==> src/rtl/gate_tester.sv <==
// Stimulus/response engine for a 2-input combinational gate: walks {A,B} through
// 00,01,10,11, samples Y after SETTLE cycles per vector and scores it against TT.
module gate_tester #(
    parameter logic [3:0]  TT     = 4'b0111,
    parameter int unsigned SETTLE = 2
) (
    input  logic       clk,
    input  logic       rst_n,
    input  logic       start,
    input  logic       Y,
    output logic       A,
    output logic       B,
    output logic       busy,
    output logic       done,
    output logic       pass,
    output logic [2:0] err_count,
    output logic [3:0] fail_vec
);

    typedef enum logic [1:0] {
        ST_IDLE = 2'd0,
        ST_RUN  = 2'd1,
        ST_DONE = 2'd2
    } state_t;

    localparam logic [3:0] CNT_INIT = 4'(SETTLE - 1);

    state_t     state_q;
    logic [1:0] vec_q;
    logic [3:0] cnt_q;
    logic       a_q;
    logic       b_q;
    logic       busy_q;
    logic       done_q;
    logic       pass_q;
    logic [2:0] err_count_q;
    logic [3:0] fail_vec_q;

    logic       mismatch_s;
    logic [1:0] vec_inc_s;
    logic [2:0] err_count_d;
    logic [3:0] fail_vec_d;

    // Score of the vector currently applied, folded into the running totals.
    always_comb begin
        mismatch_s  = (Y != TT[vec_q]);
        vec_inc_s   = vec_q + 2'd1;
        err_count_d = err_count_q + {2'b00, mismatch_s};
        fail_vec_d  = fail_vec_q | ({3'b000, mismatch_s} << vec_q);
    end

    // Sequencer: accepts a run, holds each vector for SETTLE cycles, publishes results.
    always_ff @(posedge clk or negedge rst_n) begin
        if (!rst_n) begin
            state_q     <= ST_IDLE;
            vec_q       <= 2'd0;
            cnt_q       <= 4'd0;
            a_q         <= 1'b0;
            b_q         <= 1'b0;
            busy_q      <= 1'b0;
            done_q      <= 1'b0;
            pass_q      <= 1'b0;
            err_count_q <= 3'd0;
            fail_vec_q  <= 4'd0;
        end else begin
            case (state_q)
                ST_IDLE, ST_DONE: begin
                    if (start) begin
                        state_q     <= ST_RUN;
                        vec_q       <= 2'd0;
                        a_q         <= 1'b0;
                        b_q         <= 1'b0;
                        cnt_q       <= CNT_INIT;
                        err_count_q <= 3'd0;
                        fail_vec_q  <= 4'd0;
                        done_q      <= 1'b0;
                        pass_q      <= 1'b0;
                        busy_q      <= 1'b1;
                    end else begin
                        state_q <= state_q;
                    end
                end
                ST_RUN: begin
                    if (cnt_q != 4'd0) begin
                        cnt_q <= cnt_q - 4'd1;
                    end else begin
                        err_count_q <= err_count_d;
                        fail_vec_q  <= fail_vec_d;
                        if (vec_q != 2'd3) begin
                            vec_q      <= vec_inc_s;
                            {a_q, b_q} <= vec_inc_s;
                            cnt_q      <= CNT_INIT;
                        end else begin
                            // Verdict includes the vector-3 result scored on this same edge.
                            state_q <= ST_DONE;
                            busy_q  <= 1'b0;
                            done_q  <= 1'b1;
                            a_q     <= 1'b0;
                            b_q     <= 1'b0;
                            pass_q  <= (err_count_d == 3'd0);
                        end
                    end
                end
                default: begin
                    state_q <= ST_IDLE;
                end
            endcase
        end
    end

    assign A         = a_q;
    assign B         = b_q;
    assign busy      = busy_q;
    assign done      = done_q;
    assign pass      = pass_q;
    assign err_count = err_count_q;
    assign fail_vec  = fail_vec_q;

endmodule

==> config.mk <==
export PLATFORM = asap7
export DESIGN_NAME = gate_tester
export DESIGN_NICKNAME = d
export VERILOG_FILES = /design/src/rtl/gate_tester.sv
export SDC_FILE = /design/constraint.sdc
export NUM_CORES = 1
export LEC_CHECK = 0
export BUFFER_PORTS_ARGS = -buffer_cell BUFx2_ASAP7_75t_R
export CORE_MARGIN = 0.5
export CORE_UTILIZATION = 23
export CORNER = BC
export DETAILED_ROUTE_END_ITERATION = 8
export HOLD_SLACK_MARGIN = 10.0
export PLACE_DENSITY_LB_ADDON = 0.1
export SYNTH_ARGS = -nofsm -noshare
export SYNTH_HDL_FRONTEND = slang
export SYNTH_SLANG_ARGS = --single-unit
==> constraint.sdc <==
# times in ps, capacitances in fF
create_clock -name clk -period 180 [get_ports clk]
set_input_delay 18 -clock clk [delete_from_list [all_inputs] [get_ports clk]]
set_output_delay 18 -clock clk [all_outputs]
set_load 0.5 [all_outputs]
==> flow_metrics.env, run 1 <==
export IMPL_synth_seq_cells=20
export IMPL_synth_top_area_share_pct=47.58
export IMPL_gp_congestion=0.5148
export IMPL_num_antenna_cells=0
export IMPL_comb_power_share_pct=56.9
export IMPL_core_rowCount=30
export IMPL_wl_m3_microns=158
export IMPL_hp_class="in2reg"
export IMPL_cp_end_kind="register"
export IMPL_finalPower_uw=966.8
export IMPL_netlist_area_sq_um=15.94
export IMPL_cts_tree="done"
export IMPL_avgRoutedWirePerCell_microns=1.514
export IMPL_drt_total_wl_microns=324
export IMPL_syn_to_final_growth_pct=28.73
export IMPL_p_per_area_nw_per_um2=47130
export IMPL_critPathArrivalTime_ps=195
export IMPL_die_y_microns=9.323
export IMPL_worst_slew_pin_slew_ps=69.11
export IMPL_critPathMaxFanout=8
export IMPL_place_ws_ps=9.759
export IMPL_gr_usage_all_layers_pct=4.868
export IMPL_ys_async_sr_fraction_pct=100.0
export IMPL_syn_area_per_cell_sq_um=0.1489
export IMPL_ant_nets=0
export IMPL_seq_area_frac_synth_pct=47.58
export IMPL_synth_cells=107
export IMPL_wl_m4_microns=11
export IMPL_clockBufferDepth=2
export IMPL_vias=1135
export IMPL_required_ps=202
export IMPL_fmax_ghz=5.796
export IMPL_swShare_pct=38.89
export IMPL_ys_types=37
export IMPL_cellLeakagePower_uw=0.009603
export IMPL_max_vdd_ir_drop_mv=7.885
export IMPL_nets=159
export IMPL_cts_root_buf="BUFx2"
export IMPL_first_pass_iters=2
export IMPL_synth_most_common_cell="DFFASRHQNx1"
export IMPL_yosys_top_cells_count="DFFASRHQNx1, INVx1, OA21x2, AND3x1"
export IMPL_max_stage_delay_ps=53
export IMPL_synthFlopType="DFFASRHQNx1"
export IMPL_io_pins=16
export IMPL_p_sw_uw=376.0
export IMPL_finalWorstSetupSlack_ps=7.461
export IMPL_worstPathCellList="AND4x2, OR3x2, NAND2x1, AO221x2"
export IMPL_criticalPathCategory="reg2reg"
export IMPL_grt_pass1_wl_microns=517
export IMPL_final_util_pct=30.65
export IMPL_power_frac_seq_pct=32.4
export IMPL_io_buffer_count=15
export IMPL_dieArea_sq_um=86.92
export IMPL_clkPwrFrac_pct=10.7
export IMPL_grt_setup_unrepaired="false"
export IMPL_die_w_microns=9.323
export IMPL_grt_overflow_total=0
export IMPL_wl_m2_microns=143
export IMPL_clock_sink_count=20
export IMPL_slew_limit_headroom_pct=78.40
export IMPL_h_tree_depth=1
export IMPL_worst_setup_path_start_kind="register"
export IMPL_report_final_slew_viol_count=0
export IMPL_grt_pass1_vias=1122
export IMPL_start_util_pct=23.81
export IMPL_ys_warn_count=1
export IMPL_setup_tns_ps=0
export IMPL_hold_violations=0
export IMPL_core_area_sq_um=66.92
export IMPL_drive_above_1_share_pct=40.91
export IMPL_insertion_delay_ps=35
export IMPL_cts_buffers=3
export IMPL_grt_max_degree=21
export IMPL_status="complete, no violations"
export IMPL_cap_violations=0
export IMPL_yosys_top_cells_area="DFFASRHQNx1, INVx1, OA21x2"
export IMPL_dp_hpwl_microns=248.2
export IMPL_drtIter0Drc=13
export IMPL_p_int_uw=590.8
export IMPL_vias_per_cell=5.304
export IMPL_yosys_area_top_type="DFFASRHQNx1"
export IMPL_fill_cells=340
export IMPL_cpMaxStageDelayCell="DFFASRHQNx1"
export IMPL_finClkSkew_ps=3.438
export IMPL_min_period_ps=172.5
export IMPL_post_route_drc_count=0
export IMPL_clkTransAtPathRegs_ps=28
export IMPL_finalCritPeriodShare_pct=95.85
export IMPL_finalSetupViolCount=0
-- logic make-up (layout without fill, tap and decap cells) --
logic type,Yosys count,in the layout,synth area share (%)
AOI/OAI and AO/OA,25,25,18.76
and+or+nand+nor,33,33,20.59
other,1,20,0.2745
buffers and inverters,25,53,9.698
DFF,20,20,47.58
xor gates and xnor gates,3,3,3.111
-- metrics by stage --
step	area (sq um)	hold WS, ps	cells
finish	20.51	15.82	214
floorplan	16.77	1.097	126
CTS	20.35	11.41	212
detailed placement	19.67	29.42	204
global route	20.51	14.77	214
global placement	19.67	29.42	204
-- final cells by class --
type                            instances  area (sq um)  area share, %
Sequential cell                        20         7.582          36.96
Clock buffer                            4        0.3937          1.919
Tap cell                               60         1.750          8.529
Multi-Input combinational cell         61         6.765          32.98
Tie cell                               20        0.8748          4.264
Timing Repair Buffer                   28         2.158          10.52
Inverter                               21        0.9914          4.833
-- sequential cells by signal, indices dropped and copies added, names as in the netlist --
name,count
busy,1
cnt_q,4
vec_q,2
B,1
err_count,3
fail_vec,4
state_q,2
A,1
pass,1
done,1
-- layout by cell type, fill, tap and decap left out, types with 2 or more instances in the layout --
| cell type | count |
|---|---|
| AO32x1 | 2 |
| AO22x2 | 3 |
| AND3x1 | 6 |
| AND2x2 | 5 |
| OAI22x1 | 2 |
| AND5x1 | 2 |
| BUFx3 | 8 |
| TIEHIx1 | 20 |
| OA21x2 | 7 |
| INVx1 | 19 |
| NOR2x1 | 3 |
| DFFASRHQNx1 | 20 |
| AND4x2 | 2 |
| AND4x1 | 2 |
| OA211x2 | 2 |
| BUFx2 | 23 |
| NAND2x1 | 5 |
| AO21x2 | 3 |
-- worst paths after layout --
kind	from	endpoint	slack [ps]	cells after the start
worst min register to register	pass	pass	39	1
worst max register to register	cnt_q[1]	err_count[2]	7	4
worst max-delay path	cnt_q[1]	err_count[2]	7	4
worst min-delay path	start	state_q[1]	16	4
min in group asynchronous	rst_n	state_q[0]	21	4
max in group asynchronous	rst_n	pass	140	4
-- power groups by stage --
stage	combinational, uW	sequential [uW]	clock (uW)
detailed placement	543	321	0
global placement	545	320	0
finish	551	313	103
CTS	547	316	106
global route	579	318	110
floorplan	474	298	0
-- per-layer routing --
layer / up-vias / share of wire (%) / track usage, %
M7: - / 0 / 0
M6: 0 / 0 / 0
M5: 0 / 3.1 / 2.007
M4: 15 / 3.4 / 1.034
M3: 41 / 49 / 9.736
M2: 642 / 44 / 11.00
M1: 437 / - / -
-- worst max-delay path, delay by kind of cell (launching register included) --
kind	cells	cell delay [ps]
compound gates	1	27
flops	1	53
simple gates	3	79
-- timing repair --
| item | 4_1_cts | 5_1_grt |
|---|---|---|
| setup buffers | 0 | 1 |
| hold buffers | 4 | 1 |
| endpoints found under the hold margin | 22 | 1 |
| endpoints found under the setup margin | 0 | 1 |
| resized for setup | 0 | 0 |
Note: power is estimated with default switching activity, not from simulation.
==> run 2, diff against run 1 <==
--- a/config.mk
+++ b/config.mk
@@ -7,7 +7,7 @@
 export LEC_CHECK = 0
 export BUFFER_PORTS_ARGS = -buffer_cell BUFx2_ASAP7_75t_R
 export CORE_MARGIN = 0.5
-export CORE_UTILIZATION = 23
+export CORE_UTILIZATION = 57
 export CORNER = BC
 export DETAILED_ROUTE_END_ITERATION = 8
 export HOLD_SLACK_MARGIN = 10.0
==> run 2 against run 1 <==
- wire length fell by 16%
- final area fell by 4.8%
- clock power fell by 31%
- register-to-register slack got worse by 3 ps
- sequential share of layout area rose by 1.9 points
- first-iteration DRC count rose to 3.5 times the previous value
- critical path depth did not move
- clock skew fell by 0.65 ps
- count of clock-buffer cells in the layout fell by 1
- worst hold slack got worse by 4.7 ps
- critical endpoint unchanged
- highest routed layer unchanged
==> flow_metrics.env, run 2 (same netlist as run 1, synthesis figures left out) <==
export IMPL_cp_end_kind="register"
export IMPL_final_cell_mix="BUFx2, DFFASRHQNx1, TIEHIx1"
export IMPL_io_buffer_count=15
export IMPL_cts_tree="done"
export IMPL_drive_above_1_share_pct=39.33
export IMPL_cellLeakagePower_uw=0.009401
export IMPL_worst_slew_pin_slew_ps=64.66
export IMPL_grt_pass1_vias=1023
export IMPL_dieArea_sq_um=39.53
export IMPL_start_util_pct=59.31
export IMPL_worst_setup_path_start_kind="register"
export IMPL_p_per_area_nw_per_um2=47690
export IMPL_core_area_sq_um=26.87
export IMPL_die_w_microns=6.287
export IMPL_max_stage_delay_ps=65
export IMPL_fmax_ghz=5.709
export IMPL_clockBufferDepth=2
export IMPL_cap_violations=0
export IMPL_post_route_drc_count=0
export IMPL_cts_root_buf="BUFx2"
export IMPL_min_period_ps=175.2
export IMPL_vias=1143
export IMPL_gr_usage_all_layers_pct=8.721
export IMPL_grt_overflow_total=0
export IMPL_drtIter0Drc=46
export IMPL_drt_total_wl_microns=272
export IMPL_required_ps=201
export IMPL_finalSetupViolCount=0
export IMPL_criticalPathCategory="reg2reg"
export IMPL_finalCritPeriodShare_pct=97.32
export IMPL_num_antenna_cells=0
export IMPL_first_pass_iters=2
export IMPL_setup_tns_ps=0
export IMPL_fill_cells=151
export IMPL_status="complete, no violations"
export IMPL_nets=156
export IMPL_finalWorstSetupSlack_ps=4.832
export IMPL_ant_nets=0
export IMPL_report_final_slew_viol_count=0
export IMPL_grt_setup_unrepaired="false"
export IMPL_avgRoutedWirePerCell_microns=1.447
export IMPL_insertion_delay_ps=34
export IMPL_final_common_cell="BUFx2"
export IMPL_vias_per_cell=6.080
export IMPL_finClkSkew_ps=2.786
export IMPL_slew_limit_headroom_pct=79.79
export IMPL_max_vdd_ir_drop_mv=20.89
export IMPL_final_util_pct=72.65
export IMPL_syn_to_final_growth_pct=22.51
export IMPL_gp_congestion=0.4910
export IMPL_h_tree_depth=1
export IMPL_cpMaxStageDelayCell="DFFASRHQNx1"
export IMPL_clkTransAtPathRegs_ps=24
export IMPL_hold_violations=0
export IMPL_dp_hpwl_microns=213.3
export IMPL_layout_cells_non_filler=188
export IMPL_place_ws_ps=6.760
export IMPL_grt_max_degree=21
export IMPL_hp_class="in2async"
export IMPL_worstPathCellList="AND2x4, AO21x2, NAND2x1, AO221x2"
export IMPL_critPathMaxFanout=7
export IMPL_reg2reg_depth=4
export IMPL_cts_buffers=3
export IMPL_grt_pass1_wl_microns=444
export IMPL_critPathArrivalTime_ps=196
export IMPL_die_y_microns=6.287
export IMPL_dpl_cell_count=180
export IMPL_clock_sink_count=20
export IMPL_core_rowCount=19
export IMPL_io_pins=16
[run 2: area by class of cell]
type                       instances  area, sq um  share of cell area, %
timing repair buffer              25        1.925                  9.858
inverter                          21       0.9914                  5.078
tie                               20       0.8748                  4.481
tap                               38        1.108                  5.676
sequential                        20        7.582                  38.83
multi-input combinational         61        6.823                  34.95
clock buffer                       3       0.2187                  1.120
[run 2: layer usage]
metal / vias up / global-route usage [%] / wire length [microns]
M1: 431 / - / -
M2: 617 / 20.70 / 98
M3: 81 / 17.47 / 144
M4: 14 / 2.066 / 23
M5: 0 / 2.550 / 6
M6: 0 / 0 / 0
M7: - / 0 / 0
[run 2: repair_timing]
| action | CTS | global route |
|---|---|---|
| gates resized for setup | 0 | 1 |
| setup buffers | 0 | 2 |
| setup endpoints to repair | 0 | 1 |
| hold endpoints to repair | 22 | 0 |
| hold buffers | 3 | 0 |
[run 2: worst paths after layout]
check	startpoint	endpoint	slack [ps]
worst min register to register	pass	pass	39
worst max-delay path	state_q[0]	err_count[2]	5
min in group clk	Y	fail_vec[1]	11
max in group asynchronous	rst_n	fail_vec[3]	152
worst min-delay path	rst_n	done	11
worst max register to register	state_q[0]	err_count[2]	5
[run 2: metrics by stage]
stage | area (sq um) | hold WS [ps] | power (uW)
after floorplan | 16.77 | 1.097 | 772.4
after global placement | 18.85 | 27.00 | 840.2
after detailed placement | 18.85 | 27.93 | 847.9
after CTS | 19.29 | 11.10 | 916.3
after global routing | 19.52 | 11.21 | 962.2
final | 19.52 | 11.11 | 931.0
[run 2: where the power goes]
group	switching (uW)	total [uW]	internal, uW	leakage (uW)
logic	252	545	293	0.00706
registers	66.6	315	249	0.00221
clock network	48.0	70.9	22.9	0.000130
[run 2: worst max-delay path: cells and delay by family (launching register included)]
family             cells  cell delay, ps
DFF                    1              65
and+or+nand+nor        2              45
AOI/OAI and AO/OA      2              52
==> run 3, diff against run 2 <==
--- a/config.mk
+++ b/config.mk
@@ -6,8 +6,10 @@
 export NUM_CORES = 1
 export LEC_CHECK = 0
 export BUFFER_PORTS_ARGS = -buffer_cell BUFx2_ASAP7_75t_R
+export CELL_PAD_IN_SITES_DETAIL_PLACEMENT = 1
+export CELL_PAD_IN_SITES_GLOBAL_PLACEMENT = 1
 export CORE_MARGIN = 0.5
-export CORE_UTILIZATION = 57
+export CORE_UTILIZATION = 46
 export CORNER = BC
 export DETAILED_ROUTE_END_ITERATION = 8
 export HOLD_SLACK_MARGIN = 10.0
==> run 3 against run 2 <==
- final area rose by 0.52%
- sequential cell count did not move
- fmax rose by 0.44%
- global-route usage shrank 0.45 points
- via count fell by 1.4%
- critical path type unchanged
==> flow_metrics.env, run 3 (same netlist as run 1, synthesis figures left out) <==
export IMPL_status="complete, no violations"
export IMPL_r2r_slack_ps=6
export IMPL_die_w_microns=6.885
export IMPL_finalSetupViolCount=0
export IMPL_routed_top_layer="M5"
export IMPL_drtIter0Drc=35
export IMPL_finalCritPeriodShare_pct=96.89
export IMPL_clkTransAtPathRegs_ps=24
export IMPL_syn_to_final_growth_pct=23.15
export IMPL_vias_per_cell=5.870
export IMPL_cap_violations=0
export IMPL_final_cell_mix="BUFx2, DFFASRHQNx1, TIEHIx1"
export IMPL_final_common_cell="BUFx2"
export IMPL_setup_tns_ps=0
export IMPL_drt_total_wl_microns=310
export IMPL_cts_resized=0
export IMPL_p_per_area_nw_per_um2=47810
export IMPL_drive_above_1_share_pct=39.33
export IMPL_grt_setup_unrepaired="false"
export IMPL_core_rowCount=21
export IMPL_max_vdd_ir_drop_mv=20.31
export IMPL_wl_m3_microns=167
export IMPL_num_antenna_cells=0
export IMPL_fill_cells=263
export IMPL_dp_hpwl_microns=235.1
export IMPL_start_util_pct=48.19
export IMPL_critPathArrivalTime_ps=196
export IMPL_insertion_delay_ps=33
export IMPL_grt_pass1_vias=1127
export IMPL_core_area_sq_um=33.07
export IMPL_avgRoutedWirePerCell_microns=1.615
export IMPL_required_ps=202
export IMPL_grt_max_degree=21
export IMPL_dpl_cell_count=184
export IMPL_wl_m4_microns=21
export IMPL_min_period_ps=174.4
export IMPL_fin_area_sq_um=19.62
export IMPL_io_pins=16
export IMPL_worst_setup_path_start_kind="register"
export IMPL_hp_class="in2async"
export IMPL_cp_end_kind="register"
export IMPL_post_route_drc_count=0
export IMPL_worstPathCellList="AND4x2, OR3x2, NAND2x1, AO221x2"
export IMPL_cts_root_buf="BUFx2"
export IMPL_gp_congestion=0.5033
export IMPL_placed_area_sq_um=18.97
export IMPL_ant_nets=0
export IMPL_io_buffer_count=15
export IMPL_nets=156
export IMPL_die_y_microns=6.885
export IMPL_cellLeakagePower_uw=0.009333
export IMPL_h_tree_depth=1
export IMPL_criticalPathCategory="reg2reg"
export IMPL_cts_buffers=3
export IMPL_grt_pass1_wl_microns=504
export IMPL_dieArea_sq_um=47.40
export IMPL_slew_limit_headroom_pct=79.82
export IMPL_wl_m2_microns=115
export IMPL_gr_usage_all_layers_pct=8.274
export IMPL_cts_tree="done"
export IMPL_cpMaxStageDelayCell="DFFASRHQNx1"
export IMPL_clockBufferDepth=2
export IMPL_first_pass_iters=3
export IMPL_report_final_slew_viol_count=0
export IMPL_vias=1127
export IMPL_layout_cells_non_filler=192
export IMPL_critPathMaxFanout=8
export IMPL_worst_slew_pin_slew_ps=64.56
export IMPL_final_util_pct=59.35
export IMPL_grt_overflow_total=0
export IMPL_max_stage_delay_ps=53
export IMPL_fmax_ghz=5.734
export IMPL_hold_violations=0
export IMPL_clock_sink_count=20
export IMPL_finClkSkew_ps=2.217
-- run 3: changes by cell type in the layout (fill, tap and decap cells not counted) --
cell and delta:
BUFx3 -2, AND2x2 +1, AND2x4 -1, BUFx2 +1, BUFx6f +1
-- run 3: final timing paths --
kind / startpoint / cells after the start / to
worst max-delay path: cnt_q[1] / 4 / err_count[2]
worst min-delay path: rst_n / 3 / A
worst max register to register: cnt_q[1] / 4 / err_count[2]
worst min register to register: pass / 1 / pass
max in group asynchronous: rst_n / 3 / state_q[0]
min in group clk: Y / 3 / fail_vec[3]
-- run 3: metrics by stage --
stage / setup slack, ps / hold WS, ps / total power [uW]
finish: 5.598 / 12.03 / 938.2
global route: 3.357 / 13.22 / 968.0
CTS: 3.303 / 12.30 / 929.3
detailed placement: 8.057 / 28.12 / 851.6
global placement: 10.46 / 27.46 / 842.3
floorplan: 18.11 / 1.097 / 772.4
-- run 3: area by class of cell --
class / count / area (sq um) / share of cell area [%]
multi-input cells: 61 / 6.765 / 34.47
inverters: 21 / 0.9914 / 5.052
flip-flops and latches: 20 / 7.582 / 38.63
clock buffers: 3 / 0.2187 / 1.114
well taps: 42 / 1.225 / 6.241
repair buffers: 25 / 1.968 / 10.03
tie cells: 20 / 0.8748 / 4.458
-- run 3: routing by layer --
metal | vias to the layer above | GRT usage [%]
M5 | 0 | 1.907
M2 | 627 | 17.51
M3 | 58 | 18.50
M4 | 11 | 2.255
M7 | - | 0
M6 | 0 | 0
M1 | 431 | -
-- run 3: timing repair --
item                                    in CTS  in global routing
setup buffers                                0                  1
hold buffers                                 4                  0
endpoints found under the setup margin       0                  1
hold endpoints to repair                    22                  0
-- run 3: critical path: cells and delay by family (launching register included) --
kind / cells / cell delay (ps)
AND/OR/NAND/NOR: 3 / 80
flip-flops: 1 / 53
AO/OA/AOI/OAI: 1 / 27
-- run 3: power by group --
part | total [uW] | switching (uW) | internal [uW] | leakage (uW)
Clock | 72.1 | 49.2 | 22.9 | 0.000130
Sequential | 310 | 61.3 | 248 | 0.00221
Combinational | 556 | 263 | 293 | 0.00699
Total | 938 | 374 | 565 | 0.00933
